--- src/rtl/branch_control_unit.sv ---
// rtl/branch_control_unit.sv - hardwired fetch/decode/execute sequencer for the CPU datapath
// Optional: CTRL_STRICT_DECODE_EN traps undefined opcodes in an ILLEGAL state.
module branch_control_unit #(
  parameter logic [4:0] ALU_ADD = 5'b00001,
  parameter logic [4:0] OP_ADDI = 5'b01100,
  parameter logic [4:0] OP_BR   = 5'b10011,
  parameter logic [4:0] OP_JR   = 5'b10100,
  parameter logic [4:0] OP_JAL  = 5'b10101,
  parameter logic [4:0] OP_NOP  = 5'b11010,
  parameter logic [4:0] OP_HALT = 5'b11011
) (
  input  logic        clk,
  input  logic        clr,
  input  logic [31:0] IR,
  input  logic        CON_FF_Out,
  output logic        PCout,
  output logic        PCin,
  output logic        IncPC,
  output logic        MARin,
  output logic        MDRin,
  output logic        MDRout,
  output logic        MDRread,
  output logic        IRin,
  output logic        Yin,
  output logic        Zin,
  output logic        ZLowout,
  output logic        Gra,
  output logic        Grb,
  output logic        Rin,
  output logic        Rout,
  output logic        Cout,
  output logic        CON_FF_In,
  output logic        R15in,
  output logic [4:0]  ALUSelection,
  output logic        run,
  output logic        illegal
);

  typedef enum logic [4:0] {
    S_IDLE,
    S_T0,
    S_T1,
    S_T2,
    S_DEC,
    S_BR3,
    S_BR4,
    S_BR5,
    S_BR6,
    S_JR3,
    S_JAL3,
    S_JAL4,
    S_AD3,
    S_AD4,
    S_AD5,
`ifdef CTRL_STRICT_DECODE_EN
    S_ILLEGAL,
`endif
    S_HALT
  } state_t;

  state_t state, state_next;

  logic [4:0] opcode;
  logic       unused_ir;

  assign opcode    = IR[31:27];
  assign unused_ir = ^IR[26:0];

  always_ff @(posedge clk) begin
    if (clr) state <= S_IDLE;
    else     state <= state_next;
  end

  // Opcode is only looked at in DEC; IR is free to change elsewhere.
  always_comb begin
    state_next = state;
    unique case (state)
      S_IDLE: state_next = S_T0;
      S_T0:   state_next = S_T1;
      S_T1:   state_next = S_T2;
      S_T2:   state_next = S_DEC;
      S_DEC: begin
        if      (opcode == OP_BR)   state_next = S_BR3;
        else if (opcode == OP_JR)   state_next = S_JR3;
        else if (opcode == OP_JAL)  state_next = S_JAL3;
        else if (opcode == OP_ADDI) state_next = S_AD3;
        else if (opcode == OP_HALT) state_next = S_HALT;
        else if (opcode == OP_NOP)  state_next = S_T0;
        else begin
`ifdef CTRL_STRICT_DECODE_EN
          state_next = S_ILLEGAL;
`else
          state_next = S_T0;
`endif
        end
      end
      S_BR3:  state_next = S_BR4;
      S_BR4:  state_next = S_BR5;
      S_BR5:  state_next = S_BR6;
      S_BR6:  state_next = S_T0;
      S_JR3:  state_next = S_T0;
      S_JAL3: state_next = S_JAL4;
      S_JAL4: state_next = S_T0;
      S_AD3:  state_next = S_AD4;
      S_AD4:  state_next = S_AD5;
      S_AD5:  state_next = S_T0;
`ifdef CTRL_STRICT_DECODE_EN
      S_ILLEGAL: state_next = S_ILLEGAL;
`endif
      S_HALT: state_next = S_HALT;
      default: state_next = S_IDLE;
    endcase
  end

  always_comb begin
    PCout        = 1'b0;
    PCin         = 1'b0;
    IncPC        = 1'b0;
    MARin        = 1'b0;
    MDRin        = 1'b0;
    MDRout       = 1'b0;
    MDRread      = 1'b0;
    IRin         = 1'b0;
    Yin          = 1'b0;
    Zin          = 1'b0;
    ZLowout      = 1'b0;
    Gra          = 1'b0;
    Grb          = 1'b0;
    Rin          = 1'b0;
    Rout         = 1'b0;
    Cout         = 1'b0;
    CON_FF_In    = 1'b0;
    R15in        = 1'b0;
    ALUSelection = 5'b00000;
    run          = 1'b1;
    illegal      = 1'b0;
    unique case (state)
      S_IDLE: run = 1'b0;
      S_T0: begin
        PCout = 1'b1;
        MARin = 1'b1;
        IncPC = 1'b1;
        Zin   = 1'b1;
      end
      S_T1: begin
        ZLowout = 1'b1;
        PCin    = 1'b1;
        MDRread = 1'b1;
        MDRin   = 1'b1;
      end
      S_T2: begin
        MDRout = 1'b1;
        IRin   = 1'b1;
      end
      S_DEC: ;
      S_BR3: begin
        Gra       = 1'b1;
        Rout      = 1'b1;
        CON_FF_In = 1'b1;
      end
      S_BR4: begin
        PCout = 1'b1;
        Yin   = 1'b1;
      end
      S_BR5: begin
        Cout         = 1'b1;
        ALUSelection = ALU_ADD;
        Zin          = 1'b1;
      end
      // Branch target is committed only if the condition flop was set in BR3.
      S_BR6: begin
        ZLowout = 1'b1;
        PCin    = CON_FF_Out;
      end
      S_JR3: begin
        Gra  = 1'b1;
        Rout = 1'b1;
        PCin = 1'b1;
      end
      S_JAL3: begin
        PCout = 1'b1;
        R15in = 1'b1;
      end
      S_JAL4: begin
        Gra  = 1'b1;
        Rout = 1'b1;
        PCin = 1'b1;
      end
      S_AD3: begin
        Grb  = 1'b1;
        Rout = 1'b1;
        Yin  = 1'b1;
      end
      S_AD4: begin
        Cout         = 1'b1;
        ALUSelection = ALU_ADD;
        Zin          = 1'b1;
      end
      S_AD5: begin
        ZLowout = 1'b1;
        Gra     = 1'b1;
        Rin     = 1'b1;
      end
`ifdef CTRL_STRICT_DECODE_EN
      S_ILLEGAL: begin
        run     = 1'b0;
        illegal = 1'b1;
      end
`endif
      S_HALT: run = 1'b0;
      default: run = 1'b0;
    endcase
  end

endmodule
--- config.mk ---
export PLATFORM = ihp-sg13g2
export DESIGN_NAME = branch_control_unit
export DESIGN_NICKNAME = d
export VERILOG_FILES = /design/src/rtl/branch_control_unit.sv
export SDC_FILE = /design/constraint.sdc
export NUM_CORES = 1
export LEC_CHECK = 0
export ABC_AREA = 1
export ABC_CLOCK_PERIOD_IN_PS = 900
export BUFFER_PORTS_ARGS = -buffer_cell sg13g2_buf_1
export CAP_MARGIN = 30
export CELL_PAD_IN_SITES_DETAIL_PLACEMENT = 0
export CELL_PAD_IN_SITES_GLOBAL_PLACEMENT = 2
export CORE_MARGIN = 17
export CORE_UTILIZATION = 17
export DETAILED_ROUTE_END_ITERATION = 8
export PLACE_DENSITY = 0.79
export SLEW_MARGIN = 20
export SYNTH_ARGS = -nofsm -noshare
export SYNTH_HDL_FRONTEND = slang
export SYNTH_SLANG_ARGS = --single-unit
export TNS_END_PERCENT = 50
--- constraint.sdc ---
create_clock -name clk -period 0.9 [get_ports clk]
set_input_delay 0.045 -clock clk [delete_from_list [all_inputs] [get_ports clk]]
set_output_delay 0.045 -clock clk [all_outputs]
set_load 0.05 [all_outputs]
==> results of run 1 <==
[worst max-delay path, delay by kind of cell, from the launching register on]
kind / cells / cell delay (ns)
buf+inv: 2 / 0.23
simple gates: 2 / 0.26
flops: 1 / 0.23
[report_power, final]
part / switching [µW] / internal, µW / total (µW)
combinational: 214 / 143 / 358
sequential: 18.4 / 260 / 278
clock: 49.0 / 121 / 170
total: 282 / 524 / 806
[cells in the mapped netlist, drive strengths merged]
library cell	instances
nand4	1
tielo	1
nand2b	2
tiehi	1
inv	14
dfrbpq	4
o21ai	1
nor4	1
buf	9
nor2	13
nor3	2
nand3	13
nand2	23
nor2b	1
a22oi	1
a21oi	5
[final timing paths]
check	start	to	depth (start not counted)
worst max register to register	state[1]	state[1]	7
worst min register to register	state[2]	state[0]	3
worst max-delay path	state[2]	IncPC	4
worst min-delay path	clr	state[0]	2
[kinds of logic after synthesis]
kind of cell / synth area share (%)
AND/OR/NAND/NOR: 52.6
buffers and inverters: 17.2
flip-flops: 21.1
AO/OA/AOI/OAI: 7.60
other: 1.56
[repair_timing]
action                                  4_1_cts  5_1_grt
endpoints found under the setup margin       19       22
resized for setup                            20       22
setup buffers                                 2        9
pin swaps                                     5        7
[metrics by stage]
stage | total power [µW] | TNS [ns] | area (µm²) | worst slack, ns | cells
after floorplan | 484 | -0.317 | 1020 | -0.107 | 99
after global placement | 565 | 0 | 1260 | 0.0749 | 117
after detailed placement | 566 | 0 | 1260 | 0.0678 | 117
after CTS | 758 | -0.165 | 1380 | -0.0339 | 122
after global routing | 849 | -1.02 | 1570 | -0.0912 | 131
final | 806 | -0.0821 | 1570 | -0.0182 | 131
[layout make-up]
class	count	area, µm²	share of cell area [%]
Clock buffer	3	43.5	2.77
Inverter	14	105	6.70
Multi-Input combinational cell	63	608	38.7
Sequential cell	4	203	12.9
Tie cell	9	65.3	4.16
Timing Repair Buffer	38	546	34.8
[per-layer routing]
layer   up-vias  GRT usage (%)
Metal4        0              0
Metal1      354              -
Metal5        -              0
Metal3        6           4.43
Metal2      265           7.75
==> key figures, run 1 <==
Clock tree
  – CTS Hold Bufs: 0
  – Longest Clk Path Bufs: 2
  – TritonCTS Buffers: 3
  – CTS Sinks: 4
  – CTS clk-pin slew, worst paths: 0.03 ns
  – CTS H-tree lvls: 1
  – Worst-Skew Late Latency: 0.15 ns
  – CTS tree: done
  – Clock root buffer: buf_4

STA
  – Final Critical Period: 0.918 ns
  – Slew headroom: 91.8%
  – Max Clock Skew: 0.000199 ns
  – Final hold slack: 0.0513 ns
  – Slew @ Worst Pin: 0.206 ns
  – RSZ-0062 raised after global routing: true
  – Final worst slack: -0.0182 ns
  – Final setup fails: 9
  – Crit share post-route: 102%
  – Final Slew Violations: 0
  – Hold Fails Final Rpt: 0
  – Max Clock Freq: 1.09 GHz
  – Max-fanout violation count: 0

Route
  – Metal3 WL: 971 µm
  – Uppermost routed layer: Metal4
  – Final ANT Viol Nets: 0
  – WL/cell: 18.7 µm
  – Wl on Metal2: 1460 µm
  – Post-Route WL: 2450 µm
  – DRT iter0 DRCs: 48
  – Metal4 wire len: 18 µm
  – Vias: 625
  – Average vias per placed instance: 4.77
  – DRC Markers: 0
  – Pre-antenna DRT Iters: 4

Worst setup path
  – CP required: 0.85 ns
  – Endpoint arrival time on the critical path: 0.87 ns
  – Largest stage delay on the critical path: 0.23 ns
  – Setup slack, reg-to-reg: 0.05 ns
  – CP cell instances: nor2_2, nand3_1, inv_1, buf_4
  – CP max stage cell: dfrbpq_2
  – CP Launch Type: flip-flop
  – Critical Path Fanout Max: 7
  – CP endpoint kind: primary output
  – WS Path Type: flip-flop to primary output

Die
  – Num ports: 60
  – Num rows: 19
  – Die W: 108 µm
  – Initial core utilization: 17.6%
  – Die height: 108 µm
  – Die area: 0.0117 mm²
  – Core Area: 0.00527 mm²
  – Tap cells: 0

Synth
  – Sequential share of the synthesized area: 21.1%
  – Post-synth top area share: 21.1%
  – Area contributors post-synth: dfrbpq_1 21%, nand2_1 16%, nand3_1 13%
  – Synth area leader: dfrbpq_1
  – Yosys reg bits: 4
  – Post-synth cell types: 21
  – YS warnings: 1
  – Cells after Synth: 92
  – Average cell area after synthesis: 10.1 µm²
  – Mapped cell area: 931 µm²

Final layout
  – Number of flip-flops in the largest register: 4
  – Leading cell type in the layout, fill and taps excluded: buf_1
  – Filler cells: 381
  – Share of cells above drive strength 1: 46.6%
  – Most flop-heavy register: state
  – # diodes: 0
  – Nets: 168
  – Final Core Density: 29.8%
  – Most frequent cells in the layout: 16 x buf_1, 14 x nand2_1, 14 x buf_8, 13 x nand3_1
  – P&R area growth vs syn: 68.8%
  – Biggest regs: state x4

Run status
  – Failing checks: negative setup slack
  – Status: finished with violations

Hold path
  – Type of the worst min-delay path: input pin to flip-flop

Flow run
  – Max-cap violations: 0

GRT
  – Largest net degree at the start of global routing: 9
  – All-Layer GR Usage: 2.94%
  – Vias in the first global route: 684
  – Grt ovf: 0
  – Global-route wire length before repair: 3810 µm
  – Initial antenna violation count: 0

Placed design
  – PortBufs: 27
  – Post-DP HPWL: 2000 µm
  – Global placement routability congestion: 0.507

Power
  – Power Density: 513 mW/mm²
  – LEAKAGE: 0.242 µW
  – IR drop worst, VDD: 3.37 mV
No activity file was read; power rests on OpenSTA's default activity.
==> run 2: changes to the inputs <==
Settings changed: RECOVER_POWER from default to 50.
==> run 2 against run 1 <==
- the run still ends with negative setup slack unresolved
- maximum frequency unchanged
- sequential power about the same
- critical path depth unchanged
- via count unchanged
- register-to-register slack about the same
- critical path type unchanged
- first-iteration DRC count down 23%
- clock-buffer cell count unchanged
- clock skew unchanged
- wire length unchanged
- sequential cell count unchanged
- largest power group unchanged
==> key figures, run 2 (synthesized netlist as in run 1, its figures left out) <==
Die
  – Die height: 108 µm (unchanged)
  – Num ports: 60 (unchanged)
  – Initial core utilization: 17.6% (unchanged)
  – Die area: 0.0117 mm² (unchanged)
  – Num rows: 19 (unchanged)
  – Die W: 108 µm (unchanged)
  – Tap cells: 0 (unchanged)
  – Core Area: 0.00527 mm² (unchanged)

STA
  – Final worst slack: -0.0182 ns (unchanged)
  – Final setup fails: 9 (unchanged)
  – Max Clock Freq: 1.09 GHz (unchanged)
  – Crit share post-route: 102% (unchanged)
  – Final Critical Period: 0.918 ns (unchanged)
  – Max-fanout violation count: 0 (unchanged)
  – Slew headroom: 91.8% (unchanged)
  – RSZ-0062 raised after global routing: true
  – Max Clock Skew: 0.000199 ns (unchanged)
  – Slew @ Worst Pin: 0.206 ns (unchanged)
  – Final Slew Violations: 0 (unchanged)
  – Hold Fails Final Rpt: 0 (unchanged)

Clock tree
  – Worst-Skew Late Latency: 0.15 ns (about the same)
  – Clock root buffer: buf_4
  – CTS Hold Bufs: 0 (unchanged)
  – TritonCTS Buffers: 3 (unchanged)
  – CTS H-tree lvls: 1 (unchanged)
  – CTS Sinks: 4 (unchanged)
  – CTS clk-pin slew, worst paths: 0.03 ns (about the same)
  – Longest Clk Path Bufs: 2 (unchanged)
  – CTS tree: done

Route
  – DRC Markers: 0 (unchanged)
  – Wl on Metal2: 1460 µm (unchanged)
  – Metal3 WL: 971 µm (unchanged)
  – DRT iter0 DRCs: 37 (-23%)
  – Final ANT Viol Nets: 0 (unchanged)
  – Pre-antenna DRT Iters: 4 (unchanged)
  – Post-Route WL: 2450 µm (unchanged)
  – Average vias per placed instance: 4.77 (unchanged)
  – Vias: 625 (unchanged)
  – Metal4 wire len: 18 µm (unchanged)
  – WL/cell: 18.7 µm (unchanged)

GRT
  – Initial antenna violation count: 0 (unchanged)
  – Vias in the first global route: 684 (unchanged)
  – Grt ovf: 0 (unchanged)
  – All-Layer GR Usage: 2.94% (unchanged)
  – Largest net degree at the start of global routing: 9 (unchanged)
  – Global-route wire length before repair: 3810 µm (unchanged)

Final layout
  – Biggest regs: state x4
  – Final Core Density: 29.7% (-0.069 points)
  – Number of flip-flops in the largest register: 4 (unchanged)
  – Nets: 168 (unchanged)
  – Filler cells: 382 (+0.26%)
  – Final Cell Area: 0.00157 mm² (-0.23%)
  – Footprint of the multi-input gates: 604 µm² (-0.60%)
  – Most flop-heavy register: state
  – P&R area growth vs syn: 68.4%
  – Share of cells above drive strength 1: 45.8% (-0.76 points)
  – Register Area: 203 µm² (unchanged)
  – Leading cell type in the layout, fill and taps excluded: buf_1
  – Most frequent cells in the layout: 16 x buf_1, 14 x nand2_1, 14 x buf_8, 13 x nand3_1
  – # diodes: 0 (unchanged)

Run status
  – Status: finished with violations
  – Failing checks: negative setup slack

Worst setup path
  – Critical Path Stages: 4 (unchanged)
  – Critical Path Source: state[2]
  – Buffers and inverters on the worst path: 2 (unchanged)
  – CP endpoint kind: primary output
  – CP max stage cell: dfrbpq_2
  – Endpoint arrival time on the critical path: 0.87 ns (about the same)
  – Cell family with most CP delay: simple AND/OR/NAND/NOR gates
  – CP Launch Type: flip-flop
  – Setup slack, reg-to-reg: 0.05 ns (about the same)
  – Critical Path Fanout Max: 7 (unchanged)
  – R2r worst-path depth: 7 (unchanged)
  – Reg-to-Reg End: state[1]
  – CP cell instances: nor2_2, nand3_1, inv_1, buf_4
  – WS Path Type: flip-flop to primary output
  – CP required: 0.85 ns (about the same)
  – Reg2reg start: state[1]
  – Critical Path End: IncPC
  – Largest stage delay on the critical path: 0.23 ns (about the same)

Placed design
  – PortBufs: 27 (unchanged)
  – Placed cell areas: 0.00126 mm² (unchanged)
  – Post-DP HPWL: 2000 µm (unchanged)
  – Global placement routability congestion: 0.507 (unchanged)

Hold path
  – Type of the worst min-delay path: input pin to flip-flop
  – Worst hold stages: 2 (unchanged)

Power
  – IR drop worst, VDD: 3.37 mV (unchanged)
  – LEAKAGE: 0.242 µW (about the same)
  – Power Density: 514 mW/mm² (+0.13%)

Flow run
  – Max-cap violations: 0 (unchanged)
==> run 2: cell types whose count changed in the layout (fill, tap and decap cells not counted) <==
| cell | previous run | this run |
|---|---|---|
| nor2_1 | 4 | 5 |
| nor2_2 | 9 | 8 |
==> run 2: how the worst min path moves through the flow <==
| stage | start | to | slack, ns |
|---|---|---|---|
| 2_1_floorplan | clr | state[0] | 0.1 |
| 3_3_place_gp | clr | state[0] | 0.21 |
| 3_5_place_dp | clr | state[0] | 0.22 |
| 4_1_cts | clr | state[0] | 0.05 |
| 5_1_grt | clr | state[1] | 0.07 |
| 6_report | clr | state[0] | 0.05 |
==> run 2: metrics by stage <==
step | total power (µW) | worst slack, ns | instances | TNS, ns | hold WS (ns)
after floorplan | 484 | -0.107 | 99 | -0.317 | 0.0977
after global placement | 565 | 0.0749 | 117 | 0 | 0.210
after detailed placement | 566 | 0.0678 | 117 | 0 | 0.218
after CTS | 758 | -0.0339 | 122 | -0.165 | 0.0550
after global routing | 848 | -0.0912 | 131 | -1.02 | 0.0723
final | 805 | -0.0182 | 131 | -0.0821 | 0.0513
==> run 2: worst reg2reg max path: stages, from the launching register on <==
cell	delay (ns)
dfrbpq_2	0.23
inv_8	0.04
nor2_2	0.11
nand2_2	0.11
buf_1	0.09
nand2_1	0.05
nor3_2	0.04
a21oi_1	0.06
==> run 2: what timing repair did <==
action	in CTS	in global routing
pin swaps	5	7
gates resized for setup	20	22
endpoints found under the setup margin	19	22
setup buffers	2	9
==> run 2: cell type report <==
type | count | area share [%]
flip-flops and latches | 4 | 13.0
multi-input cells | 63 | 38.5
clock buffers | 3 | 2.78
tie cells | 9 | 4.17
inverters | 14 | 6.71
repair buffers | 38 | 34.8
==> run 2: layer usage <==
metal	vias up	track usage (%)	share of wire, %
Metal1	354	-	-
Metal2	265	7.75	60
Metal3	6	4.43	40
Metal4	0	0	0.73
Metal5	-	0	0
==> run 2: power by group <==
group | internal, µW | switching (µW)
Combinational | 143 | 214
Sequential | 260 | 18.4
Clock | 121 | 49.0
Total | 524 | 281
==> run 3: changes to the inputs <==
Settings changed: ABC_AREA 1 to 0, ABC_CLOCK_PERIOD_IN_PS 900 to 1100, CORE_UTILIZATION 17 to 22, PLACE_DENSITY 0.79 to 0.85.
Clock period 0.9 ns to 1.1 ns, I/O delays scaled along.
==> run 3 against run 2 <==
- the flow now finishes without violations
- clock-buffer cell count unchanged
- final cell count down 1.5%
- utilization up 0.29 points
- first-iteration DRC count up 62%
- wire length up 11%
- combinational power down 40%
- register-to-register slack better by 0.16 ns
==> key figures, run 3 <==
STA
  – Setup TNS: 0 ns (+0.0821 ns)
  – Hold Fails Final Rpt: 0 (unchanged)
  – Crit share post-route: 92.7%
  – Slew headroom: 90.9% (-0.88 points)
  – Final Slew Violations: 0 (unchanged)
  – Slew @ Worst Pin: 0.228 ns (+0.0219 ns)
  – Final hold slack: 0.132 ns (+0.0811 ns)
  – Final setup fails: 0 (-9)
  – Final Critical Period: 1.02 ns
  – RSZ-0062 raised after global routing: false
  – Max-fanout violation count: 0 (unchanged)
  – Max Clock Skew: 0.000612 ns (+0.000413 ns)
  – Max Clock Freq: 0.981 GHz

Route
  – Metal3 WL: 1080 µm (+11%)
  – Vias: 695 (+11%)
  – Average vias per placed instance: 5.39 (+13%)
  – DRT iter0 DRCs: 60 (+62%)
  – Metal4 wire len: 43 µm (+140%)
  – Pre-antenna DRT Iters: 4 (unchanged)
  – DRC Markers: 0 (unchanged)
  – WL/cell: 21.1 µm (+13%)
  – Post-Route WL: 2720 µm (+11%)
  – Wl on Metal2: 1590 µm (+9.0%)
  – Final ANT Viol Nets: 0 (unchanged)

Die
  – Die height: 106 µm (-1.6%)
  – Die area: 0.0113 mm² (-3.2%)
  – Tap cells: 0 (unchanged)
  – Num ports: 60 (unchanged)
  – Num rows: 18 (-1)
  – Die W: 106 µm (-1.6%)
  – Initial core utilization: 23.6% (+6.0 points)
  – Core Area: 0.00487 mm² (-7.7%)

Final layout
  – Number of flip-flops in the largest register: 4 (unchanged)
  – P&R area growth vs syn: 27.2%
  – Leading cell type in the layout, fill and taps excluded: buf_1
  – Filler cells: 352 (-7.9%)
  – Nets: 166 (-1.2%)
  – Most flop-heavy register: state
  – Most frequent cells in the layout: 23 x buf_1, 14 x nor2_1, 11 x nand2_1, 9 x o21ai_1, 8 x buf_8
  – Share of cells above drive strength 1: 21.7% (-24 points)
  – Final Core Density: 30.0% (+0.29 points)
  – Biggest regs: state x4
  – # diodes: 0 (unchanged)

Power
  – LEAKAGE: 0.218 µW (-9.9%)
  – Power Density: 382 mW/mm² (-26%)
  – Power Total: 558 µW (-31%)
  – IR drop worst, VDD: 0.921 mV (-73%)

Clock tree
  – Clock root buffer: buf_4
  – TritonCTS Buffers: 3 (unchanged)
  – CTS clk-pin slew, worst paths: 0.03 ns (about the same)
  – Postcts setup bufs: 0 (-2)
  – CTS H-tree lvls: 1 (unchanged)
  – Cts repair resizes: 0 (-100%)
  – CTS Hold Bufs: 0 (unchanged)
  – Worst-Skew Late Latency: 0.15 ns (about the same)
  – CTS Sinks: 4 (unchanged)
  – Longest Clk Path Bufs: 2 (unchanged)
  – CTS tree: done

Placed design
  – Post-DP HPWL: 2340 µm (+17%)
  – Global placement routability congestion: 0.528 (+4.0%)
  – PortBufs: 27 (unchanged)

Synth
  – Post-synth top flop: dfrbpq_1
  – Post-synth top area share: 17.1% (-4.0 points)
  – Post-synth cell types: 30 (+43%)
  – Most numerous cell in the Yosys netlist: nor2_1
  – Synth area leader: dfrbpq_1
  – Sequential share of the synthesized area: 17.1% (-4.0 points)
  – Synth top cells by count: 15 x nor2_1, 11 x nand2_1, 9 x buf_1, 9 x o21ai_1
  – YS warnings: 1 (unchanged)
  – Yosys reg bits: 4 (unchanged)
  – Area contributors post-synth: dfrbpq_1 17%, nor2_1 9.5%, o21ai_1 7.1%
  – Average cell area after synthesis: 11.7 µm² (+16%)
  – Cells after Synth: 98 (+6.5%)
  – Mapped cell area: 0.00115 mm² (+23%)

Worst setup path
  – CP Launch Type: flip-flop
  – Reg2reg start: state[1]
  – Endpoint arrival time on the critical path: 0.96 ns (+0.09 ns)
  – Setup slack, reg-to-reg: 0.21 ns (+0.16 ns)
  – CP required: 1.04 ns (+0.19 ns)
  – R2r worst-path depth: 4 (-3)
  – Critical Path Source: state[0]
  – Critical Path Fanout Max: 7 (unchanged)
  – CP endpoint kind: primary output
  – WS Path Type: flip-flop to primary output

Flow run
  – Max-cap violations: 0 (unchanged)

GRT
  – All-Layer GR Usage: 3.45% (+0.50 points)
  – Global-route wire length before repair: 4290 µm (+13%)
  – Grt ovf: 0 (unchanged)
  – Largest net degree at the start of global routing: 9 (unchanged)
  – Vias in the first global route: 719 (+5.1%)
  – Initial antenna violation count: 0 (unchanged)

Run status
  – Status: completed

Hold path
  – Worst hold stages: 2 (unchanged)
  – Type of the worst min-delay path: input pin to flip-flop
  – Hold wc startpoint: clr
run 3: cell types whose count changed after synthesis, moves of 4 or more:
cell	change
nor2_1	+8
nor2_2	-5
buf_4	+4
nand3_1	-13
o21ai_1	+8
inv_1	-6
nand2_1	-9
run 3: final timing paths:
| check | endpoint |
|---|---|
| max | IncPC |
| min reg2reg | state[2] |
| max reg2reg | state[1] |
| min | state[1] |
run 3: area by class of cell:
type,count,area [µm²],share of cell area [%]
multi-input cells,72,722,49.4
flip-flops and latches,4,200,13.7
inverters,5,29.0,1.99
tie cells,9,65.3,4.47
repair buffers,36,401,27.5
clock buffers,3,43.5,2.98
run 3: routing by layer:
metal | vias to the layer above | GRT usage (%) | part of all wire [%]
Metal2 | 313 | 8.94 | 59
Metal5 | - | 0 | 0
Metal4 | 0 | 0 | 1.6
Metal1 | 372 | - | -
Metal3 | 10 | 5.28 | 40
run 3: per-stage QoR:
step,worst slack (ns),cells,area (µm²)
2_1_floorplan,-0.0307,105,1210
3_3_place_gp,0.188,126,1460
3_5_place_dp,0.179,126,1460
4_1_cts,0.00776,129,1500
5_1_grt,0.00245,129,1460
6_report,0.0801,129,1460
run 3: report_power, final:
part / switching [µW] / internal [µW]
Sequential: 7.05 / 205
Clock: 33.4 / 98.7
Combinational: 134 / 79.2
run 3: worst max-delay path, stage by stage, from the launching register on:
cell	delay [ns]
dfrbpq_1	0.24
buf_2	0.15
nand2_1	0.08
nor2_1	0.08
buf_1	0.14
buf_8	0.12
run 3: kinds of logic after synthesis:
| logic type | synth area share [%] |
|---|---|
| DFF | 17.1 |
| muxes | 3.16 |
| AOI/OAI and AO/OA | 14.4 |
| other | 1.26 |
| buffers and inverters | 19.3 |
| and+or+nand+nor | 41.1 |
| xor gates and xnor gates | 3.79 |
